### config.mk
export PLATFORM = ihp-sg13g2
export DESIGN_NAME = opb_register_bank_simulink2ppc
export DESIGN_NICKNAME = d
export VERILOG_FILES = /design/src/rtl/opb_register_bank_simulink2ppc.sv
export SDC_FILE = /design/constraint.sdc
export NUM_CORES = 1
export LEC_CHECK = 0
export ABC_AREA = 1
export ABC_CLOCK_PERIOD_IN_PS = 7500
export BUFFER_PORTS_ARGS = -buffer_cell sg13g2_buf_4
export CORE_AREA = 18 18 179 182
export CTS_CLUSTER_SIZE = 7
export DETAILED_ROUTE_END_ITERATION = 6
export DIE_AREA = 0 0 197 200
export PLACE_DENSITY = 0.86
export SLEW_MARGIN = 20
export SYNTH_ARGS = -nofsm -noshare
export SYNTH_HDL_FRONTEND = slang
export SYNTH_SLANG_ARGS = --single-unit
### constraint.sdc
create_clock -name OPB_Clk -period 7.5 [get_ports OPB_Clk]
set_input_delay 0 -clock OPB_Clk [delete_from_list [all_inputs] [get_ports OPB_Clk]]
set_output_delay 0 -clock OPB_Clk [all_outputs]
set_load 0.005 [all_outputs]
### src/rtl/opb_register_bank_simulink2ppc.sv
// OPB slave register bank: snapshots N_CHANNELS user words (continuous or armed one-shot) for PPC readback.
// Optional build macro COHERENT_READ_EN: a CH0 read latches a read shadow that CH1..CH(N-1) reads return.
module opb_register_bank_simulink2ppc #(
    parameter logic [0:31] C_BASEADDR   = 32'h00000000,
    parameter logic [0:31] C_HIGHADDR   = 32'h000000FF,
    parameter int          C_OPB_AWIDTH = 32,
    parameter int          C_OPB_DWIDTH = 32,
    parameter              C_FAMILY     = "virtex5",
    parameter int          N_CHANNELS   = 4
) (
    input  logic                                 OPB_Clk,
    input  logic                                 OPB_Rst,
    input  logic [0:C_OPB_AWIDTH-1]              OPB_ABus,
    input  logic [0:C_OPB_DWIDTH/8-1]            OPB_BE,
    input  logic [0:C_OPB_DWIDTH-1]              OPB_DBus,
    input  logic                                 OPB_RNW,
    input  logic                                 OPB_select,
    input  logic                                 OPB_seqAddr,
    output logic [0:C_OPB_DWIDTH-1]              Sl_DBus,
    output logic                                 Sl_xferAck,
    output logic                                 Sl_errAck,
    output logic                                 Sl_retry,
    output logic                                 Sl_toutSup,
    input  logic [N_CHANNELS*C_OPB_DWIDTH-1:0]   user_data_in,
    input  logic                                 user_valid,
    output logic                                 capture_done
);

    localparam int AW = C_OPB_AWIDTH;
    localparam int DW = C_OPB_DWIDTH;

    typedef enum logic [1:0] {
        ST_IDLE = 2'd0,
        ST_ACK  = 2'd1,
        ST_WAIT = 2'd2
    } state_t;

    state_t          state_r;
    logic            mode_r;
    logic            armed_r;
    logic            done_r;
    logic [15:0]     cnt_r;
    logic [DW-1:0]   snap_r [N_CHANNELS];

    logic [5:0]      off_s;
    logic            bus_go_s;
    logic            ctrl_wr_s;
    logic            wr_mode_s;
    logic            arm_s;
    logic            mode_chg_s;
    logic            cap_cont_s;
    logic            cap_shot_s;
    logic            load_s;
    logic [DW-1:0]   rd_data_s;
    logic            unused_s;

    assign Sl_errAck    = 1'b0;
    assign Sl_retry     = 1'b0;
    assign Sl_toutSup   = 1'b0;
    assign capture_done = done_r;

    assign unused_s = ^{OPB_BE, OPB_seqAddr, OPB_ABus[AW-2:AW-1], C_HIGHADDR, C_FAMILY};

    // Word offset within the 256-byte window; only the top 24 address bits select the bank.
    assign off_s      = OPB_ABus[AW-8:AW-3];
    assign bus_go_s   = OPB_select && (state_r == ST_IDLE) &&
                        (OPB_ABus[0:AW-9] == C_BASEADDR[0:AW-9]);
    assign ctrl_wr_s  = bus_go_s && !OPB_RNW && (off_s == 6'd0);
    assign wr_mode_s  = OPB_DBus[DW-1];
    assign mode_chg_s = ctrl_wr_s && (wr_mode_s != mode_r);
    // Arm only matters when the resulting mode is one-shot; an arm write blocks capture on its own edge.
    assign arm_s      = ctrl_wr_s && OPB_DBus[DW-2] && wr_mode_s;
    assign cap_cont_s = !mode_r && user_valid;
    assign cap_shot_s = mode_r && armed_r && user_valid && !arm_s;
    assign load_s     = cap_cont_s || cap_shot_s;

`ifdef COHERENT_READ_EN
    logic [DW-1:0] shadow_r [N_CHANNELS];

    // Read shadow: every snapshot copied when CH0 is read.
    always_ff @(posedge OPB_Clk or posedge OPB_Rst) begin
        if (OPB_Rst) begin
            for (int i = 0; i < N_CHANNELS; i++) shadow_r[i] <= {DW{1'b0}};
        end else if (bus_go_s && OPB_RNW && (off_s == 6'd2)) begin
            for (int i = 0; i < N_CHANNELS; i++) shadow_r[i] <= snap_r[i];
        end else begin
            for (int i = 0; i < N_CHANNELS; i++) shadow_r[i] <= shadow_r[i];
        end
    end
`endif

    // Read data mux over the register map.
    always_comb begin
        rd_data_s = {DW{1'b0}};
        case (off_s)
            6'd0: begin
                rd_data_s[0] = mode_r;
            end
            6'd1: begin
                rd_data_s[31:16] = cnt_r;
                rd_data_s[0]     = done_r;
            end
            default: begin
                for (int i = 0; i < N_CHANNELS; i++) begin
                    if (off_s == 6'(i + 2)) begin
`ifdef COHERENT_READ_EN
                        if (i == 0) begin
                            rd_data_s = snap_r[i];
                        end else begin
                            rd_data_s = shadow_r[i];
                        end
`else
                        rd_data_s = snap_r[i];
`endif
                    end else begin
                        rd_data_s = rd_data_s;
                    end
                end
            end
        endcase
    end

    // Bus FSM: one ack per select assertion, read data only present during the ack cycle.
    always_ff @(posedge OPB_Clk or posedge OPB_Rst) begin
        if (OPB_Rst) begin
            state_r    <= ST_IDLE;
            Sl_xferAck <= 1'b0;
            Sl_DBus    <= {DW{1'b0}};
        end else begin
            case (state_r)
                ST_IDLE: begin
                    if (bus_go_s) begin
                        state_r    <= ST_ACK;
                        Sl_xferAck <= 1'b1;
                        Sl_DBus    <= OPB_RNW ? rd_data_s : {DW{1'b0}};
                    end else begin
                        state_r    <= ST_IDLE;
                        Sl_xferAck <= 1'b0;
                        Sl_DBus    <= {DW{1'b0}};
                    end
                end
                ST_ACK: begin
                    state_r    <= ST_WAIT;
                    Sl_xferAck <= 1'b0;
                    Sl_DBus    <= {DW{1'b0}};
                end
                ST_WAIT: begin
                    state_r    <= OPB_select ? ST_WAIT : ST_IDLE;
                    Sl_xferAck <= 1'b0;
                    Sl_DBus    <= {DW{1'b0}};
                end
                default: begin
                    state_r    <= ST_IDLE;
                    Sl_xferAck <= 1'b0;
                    Sl_DBus    <= {DW{1'b0}};
                end
            endcase
        end
    end

    // Control, status and snapshot registers.
    always_ff @(posedge OPB_Clk or posedge OPB_Rst) begin
        if (OPB_Rst) begin
            mode_r  <= 1'b0;
            armed_r <= 1'b0;
            done_r  <= 1'b0;
            cnt_r   <= 16'd0;
            for (int i = 0; i < N_CHANNELS; i++) snap_r[i] <= {DW{1'b0}};
        end else begin
            mode_r <= ctrl_wr_s ? wr_mode_s : mode_r;

            if (arm_s) begin
                armed_r <= 1'b1;
            end else if (mode_chg_s || cap_shot_s) begin
                armed_r <= 1'b0;
            end else begin
                armed_r <= armed_r;
            end

            if (arm_s || mode_chg_s) begin
                done_r <= 1'b0;
            end else if (cap_shot_s) begin
                done_r <= 1'b1;
            end else begin
                done_r <= done_r;
            end

            if (load_s) begin
                cnt_r <= cnt_r + 16'd1;
                for (int i = 0; i < N_CHANNELS; i++) snap_r[i] <= user_data_in[DW*i +: DW];
            end else begin
                cnt_r <= cnt_r;
                for (int i = 0; i < N_CHANNELS; i++) snap_r[i] <= snap_r[i];
            end
        end
    end

endmodule
## Yosys cells after proc, flatten, opt, wreduce, memory -nomap -nowiden

Cells that the tools add are included.

- Output and inout port bits: 37
- Register bits after elaboration: 182
- Input bits: 202

- Multiplexer cells: 19
- Add/sub/neg operators: 1
- Reductions and logical operators: 23
- Equal/unequal tests: 8

Operators by type and width:

| kind | number |
|---|---|
| $mux 32 | 7 |
| $pmux 16 s2 | 1 |
| $logic_not 24->1 | 1 |
| $add 16x1->16 const B | 1 |
| $mux 15 | 1 |
| $eq 6x2->1 const B | 2 |
| $eq 6x3->1 const B | 2 |
| $logic_and 1x1->1 | 11 |
| $mux 1 | 7 |
| $eq 6x1->1 const B | 1 |
| $logic_not 6->1 | 1 |
| $pmux 2 s3 | 1 |
| $reduce_bool 2->1 | 2 |
| $logic_not 1->1 | 3 |
| $logic_or 1x1->1 | 3 |
| $eq 2x1->1 const B | 1 |
| $eq 2x2->1 const B | 1 |
| $logic_not 2->1 | 1 |
| $mux 2 | 1 |
| $pmux 1 s2 | 1 |
| $reduce_or 2->1 | 1 |
| $ne 1x1->1 | 1 |

## Longest topological paths before layout

Gate-level depths: netlist of run 1.

- Depth in word-level cells: 12
- Depth in mapped cells: 14

## Worst setup path before layout of run 1

OpenSTA, ideal clock, no wires.

- Path type: register to register
- Start: register state_r[0]
- End: register snap_r[100] in the netlist's numbering
- Setup slack: 6.300 ns
- Buffers on the path: 3
- Setup time: 0.117 ns
- Cell stages (with the launch flop): 13
- Data required time: 7.383 ns
- Arrival: 1.083 ns
- Cell sequence: dfrbpq_1 > nor2_2 > nand2_1 > nor2_1 > nand2_1 > nor2_2 > nand3_1 > nand2_2 > nand2_2 > buf_8 > buf_16 > buf_16 > mux2_1

- Longest elaborated chain between the ends: 10

Ends and longest elaborated chain:

| element | RTL line | source |
|---|---|---|
| start, declared | 38 | `state_t state_r;` |
| start signal, assigned | 148 | `state_r <= OPB_select ? ST_WAIT : ST_IDLE;` |
| $logic_not 2->1 | 66 | `assign bus_go_s = OPB_select && (state_r == ST_IDLE) &&` |
| $logic_and 1x1->1 (2 in a row) | 66 |  |
| $logic_and 1x1->1 (2 in a row) | 68 | `assign ctrl_wr_s = bus_go_s && !OPB_RNW && (off_s == 6'd0);` |
| $logic_and 1x1->1 (2 in a row) | 72 | `assign arm_s = ctrl_wr_s && OPB_DBus[DW-2] && wr_mode_s;` |
| $logic_not 1->1 | 74 | `assign cap_shot_s = mode_r && armed_r && user_valid && !arm_s;` |
| $logic_and 1x1->1 | 74 |  |
| $logic_or 1x1->1 | 75 | `assign load_s = cap_cont_s \|\| cap_shot_s;` |
| end, declared | 43 | `logic [DW-1:0] snap_r [N_CHANNELS];` |

No other way between the ends.
A chain may end at the register's enable or synchronous reset.

## Worst setup path in the final report of run 1

- Start: input port OPB_ABus[8] in the netlist's numbering
- End: register Sl_DBus[21] in the netlist's numbering

- Longest elaborated chain between the ends: 4

Ends and longest elaborated chain:

| element | RTL line | source |
|---|---|---|
| start, declared | 13 | `input logic [0:C_OPB_AWIDTH-1] OPB_ABus,` |
| $logic_not 24->1 | 67 | `(OPB_ABus[0:AW-9] == C_BASEADDR[0:AW-9]);` |
| $logic_and 1x1->1 | 66 |  |
| $mux 32 | 132 | `if (bus_go_s) begin` |
| $mux 32 | 130 | `case (state_r)` |
| end signal, assigned | 128 | `Sl_DBus <= {DW{1'b0}};` |
| end signal, assigned | 135 | `Sl_DBus <= OPB_RNW ? rd_data_s : {DW{1'b0}};` |
| end signal, assigned | 139 | `Sl_DBus <= {DW{1'b0}};` |
| end, declared | 19 | `output logic [0:C_OPB_DWIDTH-1] Sl_DBus,` |

No other way between the ends.

==> results.md, run 1 <==
Critical path:
- By startpoint and endpoint, the worst setup path is classified as input port to flip-flop.
- STA puts the critical path data required time at 7.73 ns.
- Data on the critical path arrives at its endpoint at 2.60 ns.
- The type of destination of the critical path is a flip-flop.
- For the worst flop-to-flop path, the logic depth is 9.
- STA classifies the critical path startpoint as an input port.
- The highest net fanout along the worst path is 8.

Synthesis:
- A synthesized cell averages 22.5 um^2.
- Sorting the synthesized cells by area gives the leading types as dfrbpq_1, mux2_1, nand2_1.
- Ranked by instance count, the synthesized netlist is headed by dfrbpq_1, mux2_1, nand2_1.
- For this run, the number of Yosys warnings is 1.
- Synthesis instantiated 32 different standard cells from the library.
- The main flop type after synthesis is dfrbpq_1.
- The number of storage elements in the synthesis netlist is 181.
- The area of the mapped netlist is roughly 0.014 mm^2.
- Of all cell types, the one taking the most synthesized area is dfrbpq_1.
- The synthesized design devotes to its leading area cell type 61.4% of total area.
- After technology mapping, the gate count stands at 643.
- Sequential elements use 61.4% of the synthesized area.
- dfrbpq_1 is the most common cell in the netlist.

Pwr:
- Dividing total power by cell area gives a power density of 113 mW/mm^2.
- The clock network accounts for 40.2% of the total power.
- The net switching power is approximately 0.36 mW.
- In this run switching power makes up about 15% of total power.
- The total internal power is 2.02 mW.
- The leakage power of the design is 549 nW.
- Across the VDD grid, the largest voltage drop is 2.41 mV.
- The power share of the sequential group is 54.7%.
- The part of the power in combinational logic is 5.1%.

Run:
- Across the run, the number of max-cap violations was 0.

Finish:
- The net total in the final layout is 1275.
- The fill cell total of the finished layout is 811.
- The layout-stage area growth over the synthesis result is 45.8%.
- The proportion of layout cells with a drive suffix above 1 is 23.6%.
- The final core area utilization is 80.8%.
- The antenna diode count is 0.

Timing:
- Adding up every negative setup slack in the final design gives 0 ns.
- The number of slew-limit violations in the final report is 0.
- The hold violation total from the final report came to 0.
- Between clock sinks in the finished design, the worst skew comes to 0.0143 ns.
- Setup repair after global routing left no endpoint under its margin.
- The worst pin sits at a relative slew slack of 89.6%.
- The post-route clock period utilization is between 30% and 40%.
- Setup violations remaining at the end of the flow were counted as 0.
- The post-layout minimum cycle time is ~2.4 ns.
- The number of max-fanout violations in the final report was 1.
- The pin slew with the least headroom to its limit is 0.260 ns.
- The maximum frequency from static timing analysis is 422 MHz.

Drt:
- The average wire per cell in the routed design is 33.8 um.
- The routed layout has 6747 vias.
- The number of vias per cell is 6.24.
- The total iterations of the first detailed-routing run is 4.
- The DRC violation total after the first TritonRoute iteration is just over 500.
- The total wirelength of the detailed-routed design is 36500 um.
- The residual antenna-violating net count after detailed routing is 0.
- In the routed design, unresolved DRC markers number 0.

Global route:
- Summed over all layers, the global routing overflow is 0.
- The initial antenna violation count is 0.
- The first global-routing pass estimated approximately 55000 um of wire.
- Global routing used around an eighth of the available tracks.
- The via count of the first global-routing pass was 7035.
- Entering global routing, the biggest net connects 17 pins.

Die:
- The row count is between 40 and 50.
- The total I/O pin count is between 200 and 250.
- The flow inserted 0 tap cells.
- The core area is 0.0261 mm^2.
- The die covers between 0.03 and 0.04 mm^2.
- The floorplan step set the die width to ~200 um.
- The effective utilization at floorplan is 55.5%.
- The die outline height is 200 um.

Status:
- The flow ran to the end, but the final reports show violations.
- The final reports fail on fanout limit.

Clocking:
- The clock tree synthesis step divided the H-tree into 5 levels.
- The maximum count of clock buffers along a single path is 3.
- Buffers added to address setup during post-CTS repair amount to 0.
- The clock drives 181 sinks.
- TritonCTS built the clock tree.
- At the later pin of the worst-skew pair, clock insertion delay measures 0.38 ns.
- The number of buffers inserted during clock tree synthesis is 49.
- Clock tree synthesis selected as its root buffer the cell buf_8.
- The number of buffers inserted for hold repair after clock tree synthesis is 141.
- The post-cts repair resize count is 0.
- Clock-pin slew was measured on the worst setup and hold paths at 0.03 ns.

Placement:
- During placement, the flow inserted port buffers numbering 198.
- The final weighted congestion in routability-driven placement is ~0.58.
- The half-perimeter wire length after placement is 23500 um.

Worst hold path:
- The number of cells on the worst hold path is 6.
- The worst hold path belongs to the class input port to flip-flop.
==> worst max-delay path, stage by stage <==
cell and delay [ns]:
dlygate4sd3_1 0.36, buf_4 0.08, nor2_1 0.06, dlygate4sd3_1 0.39
nand2_1 0.08, dlygate4sd3_1 0.40, nor4_1 0.13, dlygate4sd3_1 0.43
nand2_2 0.12, buf_1 0.18, buf_1 0.20, nor2_1 0.15
==> state kept, by name, indices dropped and copies added (netlist names) <==
register and count:
snap_r 128, Sl_DBus 32, cnt_r 16, state_r 2, armed_r 1, capture_done 1, mode_r 1
==> through the flow <==
step	instance area (um^2)	worst slack, ns	hold slack [ns]	power [mW]	instances
after CTS	21100	5.30	0.0267	2.36	1082
after global routing	21100	5.02	0.0489	2.42	1082
after global placement	17200	5.63	0.170	1.38	881
final	21100	5.13	0.0415	2.37	1082
after detailed placement	17200	5.57	0.173	1.38	881
after floorplan	14500	4.22	0.0994	1.33	645
==> area by class of cell <==
cell class / instances / area (um^2) / share of cell area [%]
Clock buffer: 49 / 1500 / 7.14
Clock inverter: 11 / 59.9 / 0.284
Inverter: 23 / 125 / 0.594
Multi-Input combinational cell: 400 / 4760 / 22.6
Sequential cell: 181 / 8870 / 42.1
Tie cell: 3 / 21.8 / 0.103
Timing Repair Buffer: 415 / 5730 / 27.2
==> power groups by stage <==
stage	combinational [mW]	clock [mW]	sequential [mW]
floorplan	0.0143	0	1.32
global placement	0.0699	0	1.31
detailed placement	0.0720	0	1.31
CTS	0.118	0.944	1.30
global route	0.128	0.996	1.30
finish	0.122	0.954	1.30
==> final timing paths <==
path	startpoint	endpoint	slack (ns)
setup / recovery	OPB_ABus[8]	Sl_DBus[21]	5.13
hold / removal	OPB_ABus[23]	capture_done	0.04
setup reg to reg	state_r[1]	Sl_DBus[21]	5.39
hold reg to reg	cnt_r[15]	cnt_r[15]	0.29
max in group asynchronous	OPB_Rst	cnt_r[4]	5.91
min in group asynchronous	OPB_Rst	snap_r[6]	0.34
==> placed cells by master (no fill, tap or decap), drive strengths merged <==
cell and count:
buf 323, dfrbpq 181, dlygate4sd3 141, mux2 120, nand2 79, nor2 55, inv 34, o21ai 23
a221oi 22, a22oi 22, nand3 20, a21oi 15, nor2b 10, xnor2 9, nand2b 5, nor4 4
nor3 4, nand4 3, and2 3, tielo 3, and3 2, or2 1, or3 1, or4 1
xor2 1
==> per-layer routing <==
| layer | share of wire (%) | routed length, um | vias to the layer above | track usage [%] |
|---|---|---|---|---|
| Metal1 | - | - | 3263 | - |
| Metal2 | 57 | 20700 | 3245 | 34.2 |
| Metal3 | 39 | 14100 | 233 | 16.6 |
| Metal4 | 4.6 | 1690 | 6 | 0.850 |
| Metal5 | 0.057 | 21 | - | 0 |
==> cells by family (layout without fill, tap and decap cells) <==
| logic type | Yosys count | count (layout) | synth area share [%] |
|---|---|---|---|
| AO/OA/AOI/OAI | 82 | 82 | 6.25 |
| other | 1 | 3 | 0.0502 |
| XOR/XNOR | 10 | 10 | 1.00 |
| AND/OR/NAND/NOR | 188 | 188 | 10.6 |
| multiplexers | 120 | 120 | 15.1 |
| flip-flops | 181 | 181 | 61.4 |
| buffers and inverters | 61 | 498 | 5.68 |
Power figures use the tool's default switching activity.
==> run 2: changes to the inputs <==
--- a/config.mk
+++ b/config.mk
@@ -6,13 +6,13 @@
 export NUM_CORES = 1
 export LEC_CHECK = 0
 export ABC_AREA = 1
-export ABC_CLOCK_PERIOD_IN_PS = 7500
+export ABC_CLOCK_PERIOD_IN_PS = 2400
 export BUFFER_PORTS_ARGS = -buffer_cell sg13g2_buf_4
-export CORE_AREA = 18 18 179 182
+export CORE_AREA = 18 18 185 188
 export CTS_CLUSTER_SIZE = 7
 export DETAILED_ROUTE_END_ITERATION = 6
-export DIE_AREA = 0 0 197 200
-export PLACE_DENSITY = 0.86
+export DIE_AREA = 0 0 203 206
+export PLACE_DENSITY = 0.81
 export SLEW_MARGIN = 20
 export SYNTH_ARGS = -nofsm -noshare
 export SYNTH_HDL_FRONTEND = slang
==> constraint.sdc (replaced) <==
create_clock -name OPB_Clk -period 2.4 [get_ports OPB_Clk]
set_input_delay 0 -clock OPB_Clk [delete_from_list [all_inputs] [get_ports OPB_Clk]]
set_output_delay 0 -clock OPB_Clk [all_outputs]
set_load 0.005 [all_outputs]
==> results.md, run 2 (same netlist as run 1, synthesis figures left out) <==
Status:
- The flow ran to the end, but the final reports show violations.
- The final reports fail on fanout limit.

Timing:
- The maximum frequency from static timing analysis is 477 MHz.
- The worst clock skew is 0.0115 ns.
- The number of slew-limit violations in the final report came to 0.
- The number of max-fanout violations in the final report came to 1.
- Summed over all failing endpoints, the final setup total negative slack is 0 ns.
- The remaining max-slew budget at the tightest pin is roughly 85%.
- The worst path meets setup with roughly 0.30 ns of slack.
- The hold violation total from the final report is 0.
- After layout, the worst path uses a little under 90% of the clock period.
- The pin slew with the least headroom to its limit is roughly 0.38 ns.
- The worst hold-check slack is around 0.05 ns.
- The post-layout minimum cycle time is around 2.1 ns.
- The count of final setup violators is 0.
- Setup repair after global routing left no endpoint under its margin.

Critical path:
- The cell with the largest stage delay on the worst path is dlygate4sd3_1.
- The cell that appears most often on the critical path is dlygate4sd3_1.
- The worst setup path is launched from an input port.
- In this design, the stage delay of the slowest critical-path cell is 0.50 ns.
- The critical path buffer and inverter count is 5.
- The critical path goes through dlygate4sd3_1 > buf_4 > nor2_1 > dlygate4sd3_1 > nand2_1 > dlygate4sd3_1 > nor4_1 > nand2_2 > dlygate4sd3_1 > nor2_1.
- The type of destination of the critical path is a flip-flop.
- The data arrival time of the critical path is 2.34 ns.
- For the worst setup path, the data required time is 2.64 ns.
- The setup path with the least slack is of type input port to flip-flop.
- In this run the worst path has a maximum fanout of 4.
- Among cell families on the critical path, the largest total delay comes from buffers and inverters.

Global route:
- The pin count of the biggest net entering global routing is 17.
- The first global-routing pass estimated about 53000 um of wire.
- The via count of the first global-routing pass is 6886.
- For this run the aggregate overflow at the end of global routing stands at 0.
- The initial antenna violation count is 0.
- Global routing consumed, over all layers together, a little under an eighth of the routing resources.

Finish:
- The flip-flop count of the largest register, all copies and words added is 128.
- The fill cell total of the finished layout is 993.
- The area of combinational cells with multiple inputs is 0.00476 mm^2.
- In the final layout, the registers with the most flip-flops are snap_r (128), Sl_DBus (32), cnt_r (16).
- The sequential cell area in the final layout is around 0.0089 mm^2.
- The net total in the final layout is 1285.
- Ranked by flip-flop count, first place goes to snap_r.
- The antenna diode count is 0.
- At the end of the flow the core is filled with cells to 76.4%.
- The proportion of layout cells with a drive suffix above 1 is 23.7%.
- Compared with the post-synthesis result, the final layout area differs by 46.4%.
- After routing the design area is 0.0212 mm^2.
- The library cell used most frequently in the layout, excluding fill and tap cells, is buf_4.
- The top cell types in the final layout, fill and taps aside, are buf_4, dfrbpq_1, dlygate4sd3_1, mux2_1, buf_1.

Die:
- between 200 and 250 I/O pins were placed.
- The die is 203 um wide.
- From bottom edge to top edge, the die measures 206 um.
- The well-tap cell count is 0.
- Once the floorplan was initialized, standard cells occupied 52.2% of the core.
- The die covers 0.0418 mm^2.
- The row count is 44.
- The core area is 0.0277 mm^2.

Drt:
- Wire segments on Metal3 add up to between 10000 and 15000 um in the final route.
- The highest metal layer carrying signal wires in the routed design is Metal5.
- Once detail routing completed, the nets flagged for antenna violations numbered 0.
- Summed over all nets, wire length on Metal4 after detailed routing comes to 1040 um.
- After detailed routing, the average wire length per cell comes to 32.6 um.
- Summing over every cut layer, the via total after detailed routing is 6595.
- In the routed design, unresolved DRC markers number 0.
- After detailed routing, the number of vias per cell comes to 6.04.
- The routed design has 35600 um of wire.
- After the first detailed-routing iteration, the DRC count stood at 386.
- Before antenna repair, the detailed router went through 4 iterations.
- After detailed routing, the wire length on Metal2 is roughly 20000 um.

Placement:
- The final weighted congestion in routability-driven placement is 0.597.
- The quantity of I/O buffers inserted on ports is 198.
- Prior to clock tree synthesis, the placed netlist has a worst setup slack of 0.631 ns.
- The placed instances occupy a cell area of 0.0173 mm^2.
- The wire-length estimate of the detail-placed layout is about 24000 um.

Pwr:
- IR analysis of the VDD net gives a maximum drop of 7.76 mV.
- Power spread over the standard cell area amounts to 350 mW/mm^2.
- The leakage power of the design is about 640 nW.

Clocking:
- For the worst-skew pair, the clock arrives at the later sink with an insertion delay of 0.37 ns.
- After clock tree synthesis, the clock-pin slew on the worst setup and hold paths is about 0.03 ns.
- TritonCTS built the clock tree.
- The H-tree depth is 5.
- The TritonCTS sink count is 181.
- The number of buffers inserted for hold repair after clock tree synthesis is 141.
- The post-cts repair resize count is 0.
- The maximum count of clock buffers along a single path is 3.
- The number of buffers inserted during clock tree synthesis is slightly below 50.
- The root buffer cell chosen for the clock tree is buf_8.
- Once the clock tree was built, the setup fixing pass inserted 0 buffers.

Worst hold path:
- In this run the worst hold path is classified as input port to flip-flop.

Run:
- The tool flagged a number of max-cap violations equal to 0.
[run 2: cell types whose count changed in the layout (fill, tap and decap cells not counted), sizes merged]
cell  delta
buf     +10
[run 2: worst register-to-register path: cells and delay by family, from the launching register on]
kind	cells	stage delay [ns]
DFF	1	0.19
buffers and inverters	2	0.88
and+or+nand+nor	5	0.64
[run 2: stage by stage]
stage | power, mW | instances
after floorplan | 4.14 | 645
final | 7.40 | 1092
after global placement | 4.31 | 891
after detailed placement | 4.31 | 891
after global routing | 7.56 | 1092
after CTS | 7.36 | 1092
[run 2: where the power goes]
part | switching (mW) | internal, mW
clock | 0.981 | 1.99
sequential | 0.000000152 | 4.05
combinational | 0.121 | 0.258
[run 2: path summary, 6_finish.rpt]
| path | from | endpoint | slack [ns] | cells after the start |
|---|---|---|---|---|
| setup / recovery | OPB_ABus[8] | Sl_DBus[13] | 0.30 | 10 |
| hold / removal | OPB_ABus[29] | Sl_DBus[16] | 0.05 | 4 |
| setup reg to reg | state_r[1] | Sl_DBus[13] | 0.56 | 7 |
| hold reg to reg | cnt_r[15] | cnt_r[15] | 0.28 | 1 |
| max in group asynchronous | OPB_Rst | Sl_DBus[14] | 1.30 | 7 |
| min in group asynchronous | OPB_Rst | snap_r[74] | 0.26 | 3 |
[run 2: cell type report]
cell class	instances	share of cell area (%)
tie	3	0.103
clock buffer	49	7.11
clock inverter	11	0.283
inverter	23	0.600
sequential	181	41.9
multi-input combinational	400	22.5
timing repair buffer	425	27.5
[run 2: routing by layer]
| metal | track usage, % | vias up |
|---|---|---|
| Metal5 | 0 | - |
| Metal4 | 0.227 | 2 |
| Metal1 | - | 3287 |
| Metal2 | 31.3 | 3133 |
| Metal3 | 15.8 | 173 |
